--- config.mk ---
export PLATFORM = asap7
export DESIGN_NAME = addsub_pipe
export DESIGN_NICKNAME = d
export VERILOG_FILES = /design/src/rtl/addsub_pkg.sv /design/src/rtl/addsub_chunk.sv /design/src/rtl/addsub_pipe.sv
export SDC_FILE = /design/constraint.sdc
export NUM_CORES = 1
export LEC_CHECK = 0
export BUFFER_PORTS_ARGS = -buffer_cell BUFx2_ASAP7_75t_R
export CAP_MARGIN = 25
export CORE_ASPECT_RATIO = 0.6
export CORE_UTILIZATION = 30
export CORNER = BC
export DETAILED_ROUTE_END_ITERATION = 16
export HOLD_SLACK_MARGIN = 3.0
export PLACE_DENSITY = 0.46
export SLEW_MARGIN = 20
export SYNTH_ARGS = -nofsm -noshare
export SYNTH_HDL_FRONTEND = slang
export SYNTH_HIERARCHICAL = 1
export SYNTH_MINIMUM_KEEP_SIZE = 0
export SYNTH_SLANG_ARGS = --single-unit
export TNS_END_PERCENT = 30
--- constraint.sdc ---
# times in ps, capacitances in fF
create_clock -name clk -period 560 [get_ports clk]
set_input_delay 112 -clock clk [delete_from_list [all_inputs] [get_ports clk]]
set_output_delay 112 -clock clk [all_outputs]
set_load 2 [all_outputs]
--- src/rtl/addsub_pkg.sv ---
// Shared constants, stage-count derivation and per-stage flag record for addsub_pipe.
package addsub_pkg;

  localparam int unsigned DEF_WIDTH = 16;
  localparam int unsigned DEF_CHUNK = 4;

  // Flags carried alongside each stage's data: valid, slice carry-out, signed overflow.
  typedef struct packed {
    logic vld;
    logic cy;
    logic ov;
  } stage_flags_t;

  function automatic int unsigned calc_stages(input int unsigned width, input int unsigned chunk);
    if (chunk == 0 || width < chunk) return 1;
    return width / chunk;
  endfunction

endpackage

--- src/rtl/addsub_chunk.sv ---
// Combinational CHUNK-bit adder slice; also reports the carry into its MSB for overflow detection.
module addsub_chunk #(
  parameter int unsigned N = 4
) (
  input  logic [N-1:0] a,
  input  logic [N-1:0] b,
  input  logic         cin,
  output logic [N-1:0] s,
  output logic         cout,
  output logic         cmsb
);

  assign {cout, s} = (N+1)'(a) + (N+1)'(b) + (N+1)'(cin);
  // sum bit = a ^ b ^ carry-in, so the MSB's incoming carry is recoverable from the result
  assign cmsb = a[N-1] ^ b[N-1] ^ s[N-1];

endmodule

--- src/rtl/addsub_pipe.sv ---
// Pipelined WIDTH-bit adder/subtractor resolving CHUNK bits per stage, valid/ready on both sides.
module addsub_pipe
  import addsub_pkg::*;
#(
  parameter int unsigned WIDTH = DEF_WIDTH,
  parameter int unsigned CHUNK = DEF_CHUNK
) (
  input  logic             clk,
  input  logic             rst_n,
  input  logic             in_valid,
  output logic             in_ready,
  input  logic [WIDTH-1:0] a,
  input  logic [WIDTH-1:0] b,
  input  logic             ci,
  input  logic             sub,
  output logic             out_valid,
  input  logic             out_ready,
  output logic [WIDTH-1:0] sum,
  output logic             co,
  output logic             ovf
);

  localparam int unsigned STAGES = calc_stages(WIDTH, CHUNK);

  if ((CHUNK == 0) || (WIDTH < CHUNK) || ((WIDTH % CHUNK) != 0)) begin : g_bad_cfg
    $error("addsub_pipe: WIDTH must be a non-zero multiple of CHUNK");
  end

  stage_flags_t     fl_q   [STAGES];
  logic [WIDTH-1:0] psum_q [STAGES];
  logic [WIDTH-1:0] ar_q   [STAGES];
  logic [WIDTH-1:0] br_q   [STAGES];
  logic             advance;

  // The whole pipe moves as one; it only stalls when a finished result is not taken.
  assign advance  = !fl_q[STAGES-1].vld || out_ready;
  assign in_ready = advance;

  for (genvar k = 0; k < STAGES; k++) begin : g_stage
    logic             src_vld;
    logic             src_cy;
    logic [WIDTH-1:0] src_psum;
    logic [WIDTH-1:0] src_ar;
    logic [WIDTH-1:0] src_br;
    logic [CHUNK-1:0] s;
    logic             cout;
    logic             cmsb;

    if (k == 0) begin : g_head
      // Subtraction is A + ~B + ~borrow; inverting both here keeps every slice a plain adder.
      assign src_vld  = in_valid;
      assign src_cy   = ci ^ sub;
      assign src_psum = '0;
      assign src_ar   = a;
      assign src_br   = sub ? ~b : b;
    end else begin : g_body
      assign src_vld  = fl_q[k-1].vld;
      assign src_cy   = fl_q[k-1].cy;
      assign src_psum = psum_q[k-1];
      assign src_ar   = ar_q[k-1];
      assign src_br   = br_q[k-1];
    end

    addsub_chunk #(.N(CHUNK)) u_chunk (
      .a    (src_ar[CHUNK-1:0]),
      .b    (src_br[CHUNK-1:0]),
      .cin  (src_cy),
      .s    (s),
      .cout (cout),
      .cmsb (cmsb)
    );

    // Unprocessed operand slices shift down so the next stage always reads the low CHUNK bits.
    always_ff @(posedge clk or negedge rst_n) begin
      if (!rst_n) begin
        fl_q[k]   <= '0;
        psum_q[k] <= '0;
        ar_q[k]   <= '0;
        br_q[k]   <= '0;
      end else if (advance) begin
        fl_q[k]   <= '{vld: src_vld, cy: cout, ov: cout ^ cmsb};
        psum_q[k] <= src_psum | (WIDTH'(s) << (k * CHUNK));
        ar_q[k]   <= src_ar >> CHUNK;
        br_q[k]   <= src_br >> CHUNK;
      end
    end
  end

  assign out_valid = fl_q[STAGES-1].vld;
  assign sum       = psum_q[STAGES-1];
  assign co        = fl_q[STAGES-1].cy;
  assign ovf       = fl_q[STAGES-1].ov;

endmodule

## Yosys cells after proc, flatten, opt, wreduce, memory -nomap -nowiden

Index checks and enable logic that the tools add are counted.

- Register bits after elaboration: 109
- Bits of input ports: 38
- Output and inout port bits: 20
- Logic and storage cells: 38

- Add/subtract/negate cells: 8
- Muxes and demuxes: 1
- Bitwise gates (word level): 8
- Reductions and logical operators: 2

Operators by type and width:

| operator | number |
|---|---|
| $add A4 B4 Y5 | 4 |
| $add A5 B1 Y5 | 4 |
| $mux W16 | 1 |
| $not A16 Y16 | 1 |
| $or A16 B12 Y16 | 1 |
| $or A16 B16 Y16 | 1 |
| $or A4 B8 Y8 | 1 |
| $xor A1 B1 Y1 | 4 |
| $logic_not A1 Y1 | 1 |
| $logic_or A1 B1 Y1 | 1 |

## Depth between registers and ports, before layout

- Word-level depth: 4
- Depth in mapped cells: 11
- Gate-level depth less buffers: 9

## Hierarchy

The synthesis kept the hierarchy.

Modules (own cells, without submodules):

| module | instances | cells each | area each (um2) | sequential area each (um2) |
|---|---|---|---|---|
| addsub_pipe | 1 | 412 | 65.945 | 36.771 |
| addsub_chunk | 4 | 23 | 2.726 | 0.000 |

## Worst setup path before layout

Ideal clock, no wire load.

- Kind: input -> register
- Start: in sub
- End: reg psum_q (netlist bit g_stage[1].src_psum[2])
- Setup time: 14.8 ps
- Arrival: 312.7 ps
- Data required time: 545.2 ps
- Slack: 232.5 ps
- Cell stages on the path: 10
- Buffers on the path: 2
- Path through: BUFx3 BUFx3 XOR2x2 FAx1 INVx1 FAx1 XOR2x2 XNOR2x2 OA21x2 AO21x1

- Word-level cells in the longest chain between the ends: 3
- Elaborated cells between the ends (all ways): 4
- Those cells by class: add/sub: 2; mux: 1; bitwise: 1

Ends and longest elaborated chain:

| what | RTL line | text |
|---|---|---|
| from (decl) | addsub_pipe.sv:15 | `input logic sub,` |
| $mux W16 | addsub_pipe.sv:55 | `assign src_br = sub ? ~b : b;` |
| named net g_stage[0].src_br[0] | addsub_pipe.sv:44 | `logic [WIDTH-1:0] src_br;` |
| $add A4 B4 Y5 | addsub_chunk.sv:13 | `assign {cout, s} = (N+1)'(a) + (N+1)'(b) + (N+1)'(cin);` |
| $add A5 B1 Y5 | addsub_chunk.sv:13 |  |
| named net g_stage[0].s[2] | addsub_pipe.sv:45 | `logic [CHUNK-1:0] s;` |
| to (signal, indexed assignment) | addsub_pipe.sv:82 | `psum_q[k] <= src_psum \| (WIDTH'(s) << (k * CHUNK));` |
| to (decl) | addsub_pipe.sv:30 | `logic [WIDTH-1:0] psum_q [STAGES];` |

The timed path passes the listed nets, and every way through them passes these cells.
A chain may end at the register's enable or synchronous reset.

## Final worst setup path

- Start: reg fl_q (netlist bit out_valid)
- End: out out_valid

RTL lines:

| what | RTL line | text |
|---|---|---|
| from (decl) | addsub_pipe.sv:29 | `stage_flags_t fl_q [STAGES];` |
| from (signal, indexed assignment) | addsub_pipe.sv:81 | `fl_q[k] <= '{vld: src_vld, cy: cout, ov: cout ^ cmsb};` |
| to (decl) | addsub_pipe.sv:16 | `output logic out_valid,` |

No word-level cell between the ends.

==> results.cfg <==
[min_path]
min_to = g_stage[2].src_psum[0]
hp-start = g_stage[2].src_psum[0]
hold_path.class = register to register
holdPathStages = 1

[worst_setup_path]
crit_family = buffers and inverters
reg2reg_depth = 3
cp-end-kind = primary output
r2r_slack_ps = 329
reg2reg_from = out_valid
path_buf_inv = 3
crit_type = register to primary output
reg2reg_to = g_stage[1].src_br[1]
cpPeakStageDelay_ps = 54
crit_fanout = 97
critPathSlowestCell = DFFASRHQNx1
required_ps = 448
cp-start-kind = register
cp_data_arrival_time_ps = 203
crit_chain = BUFx6f, INVx1, BUFx2

[drt]
viasPerCell = 6.496
routedWlPerCell_um = 2.025
post-route-drc-count = 0
dr_total_vias = 4690
first_iter_violations = 99
drtAntennaViolNets = 0
first_pass_iters = 4
totalWireLength_mm = 1.462

[clocking]
cts.clk_slew.worst_paths_ps = 20
clock_latency_ps = 50
cts_root_buf = BUFx4
ctsHtreeMaxLevel = 3
cts_tree = built
cts_resized = 0
postCtsHoldBufs = 0
clkSinkCount = 97
cts.path.max_buffers = 2
cts_setup_buffers = 0
numCtsBuffers = 9

[finish]
drive_gt1_share_pct = 34.18
num_antenna_cells = 0
syn_to_final_growth_pct = 11.49
nNetsFinal = 674
fill_cells = 1247

[sta]
worst_pin_slew_ps = 224.9
hold_viol = 0
max_freq_mhz = 3176
min_period_over_period_pct = 56.23
rsz0062_at_grt = false
setup_tns_ps = 0
skew_ps = 3.527
setup-violations-final = 0
holdWs_ps = 39.68
min_period_ps = 314.9
slew-limit-headroom_pct = 29.72
timing.final.max_slew_violations = 0

[status]
status = finished clean

[floorplanning]
fp-row-count = 45
initial_core_util_pct = 30.62
die_h_um = 14.37
dieArea_um2 = 325.1
core-area_um2 = 250.0
ioPinCount = 58
chipWidth_um = 22.62

[placement]
numPortBuffers = 57
place_congestion = 0.5186
post-dp-hpwl_um = 961.8

[pwr]
ir_drop_uv = 2894
power_density_nw_per_um2 = 15730
p_leak_nw = 37.93

[run]
max-cap-violations = 0

[logic_synthesis]
synth_cells = 501
syn_area_per_cell_um2 = 0.1528
synth_warnings = 36
syn_area_um2 = 76.55

[global_routing]
grt_max_degree = 98
grtUsageTotal_pct = 5.710
grt_pass1_vias = 4284
grt-ovfl-total = 0
grt_pass1_wl_mm = 2.322
## worst reg2reg max path, stage delays in order (launching register included)
cell and delay, ps:
DFFASRHQNx1 54, BUFx6f 36, OR3x1 119, OAI21x1 7
## power breakdown
part / leakage, nW / switching [mW] / total, mW / internal [mW]
sequential: 11.5 / 0.0690 / 0.496 / 0.427
clock: 1.25 / 0.0851 / 0.150 / 0.0649
combinational: 25.2 / 0.342 / 0.697 / 0.355
total: 37.9 / 0.496 / 1.34 / 0.847
## placed cells by master (no fill, tap or decap), drive strengths merged
master / n
DFFASRHQN: 97
TIEHI: 97
OA21: 88
INV: 86
BUF: 75
OAI21: 41
AO21: 41
AOI21: 26
XNOR2: 21
OR3: 13
XOR2: 9
MAJ: 8
AO22: 8
FA: 8
NAND2: 5
OR2: 4
OAI22: 4
NOR2: 1
## through the flow
stage | cell area, µm² | power [mW] | setup slack (ps) | std cells | util (%)
2_1_floorplan | 80.74 | 1.138 | 232.5 | 597 | -
3_3_place_gp | 83.72 | 1.201 | 224.7 | 707 | 33.49
3_5_place_dp | 83.72 | 1.205 | 221.1 | 707 | 33.49
4_1_cts | 85.34 | 1.353 | 253.6 | 722 | 34.14
5_1_grt | 85.34 | 1.401 | 250.7 | 722 | 34.14
6_report | 85.34 | 1.342 | 245.1 | 722 | 34.14
## layout make-up
cell class	count	area [µm²]	area share (%)
Multi-Input combinational cell	277	31.70	37.14
Clock buffer	13	1.473	1.726
Sequential cell	97	36.77	43.09
Inverter	84	3.674	4.305
Tap cell	90	2.624	3.075
Clock inverter	2	0.1458	0.1709
Timing Repair Buffer	62	4.709	5.519
Tie cell	97	4.243	4.972
## flip-flops by register name (all words and copies together) (netlist names)
signal,flops
g_stage.src_vld,3
out_valid,1
sum,16
g_stage.src_psum,24
ovf,1
g_stage.src_br,24
co,1
g_stage.src_ar,24
g_stage.src_cy,3
## metal layers
| layer | vias up | track usage [%] | routed length [µm] |
|---|---|---|---|
| M1 | 1760 | - | - |
| M7 | - | 0 | 0 |
| M6 | 0 | 0 | 0 |
| M2 | 2727 | 15.87 | 762 |
| M3 | 171 | 8.676 | 572 |
| M4 | 32 | 2.402 | 94 |
| M5 | 0 | 1.524 | 32 |
## worst max-delay path by stage
stage	start	to	slack, ps	cells past startpoint
after detailed placement	sub	g_stage[1].src_psum[2]	221	9
after global routing	out_valid	out_valid	251	3
after global placement	sub	g_stage[1].src_psum[2]	225	9
after CTS	out_valid	out_valid	254	3
final	out_valid	out_valid	245	3
after floorplan	sub	g_stage[1].src_psum[2]	233	10
Note: power is estimated with default switching activity, not from simulation.
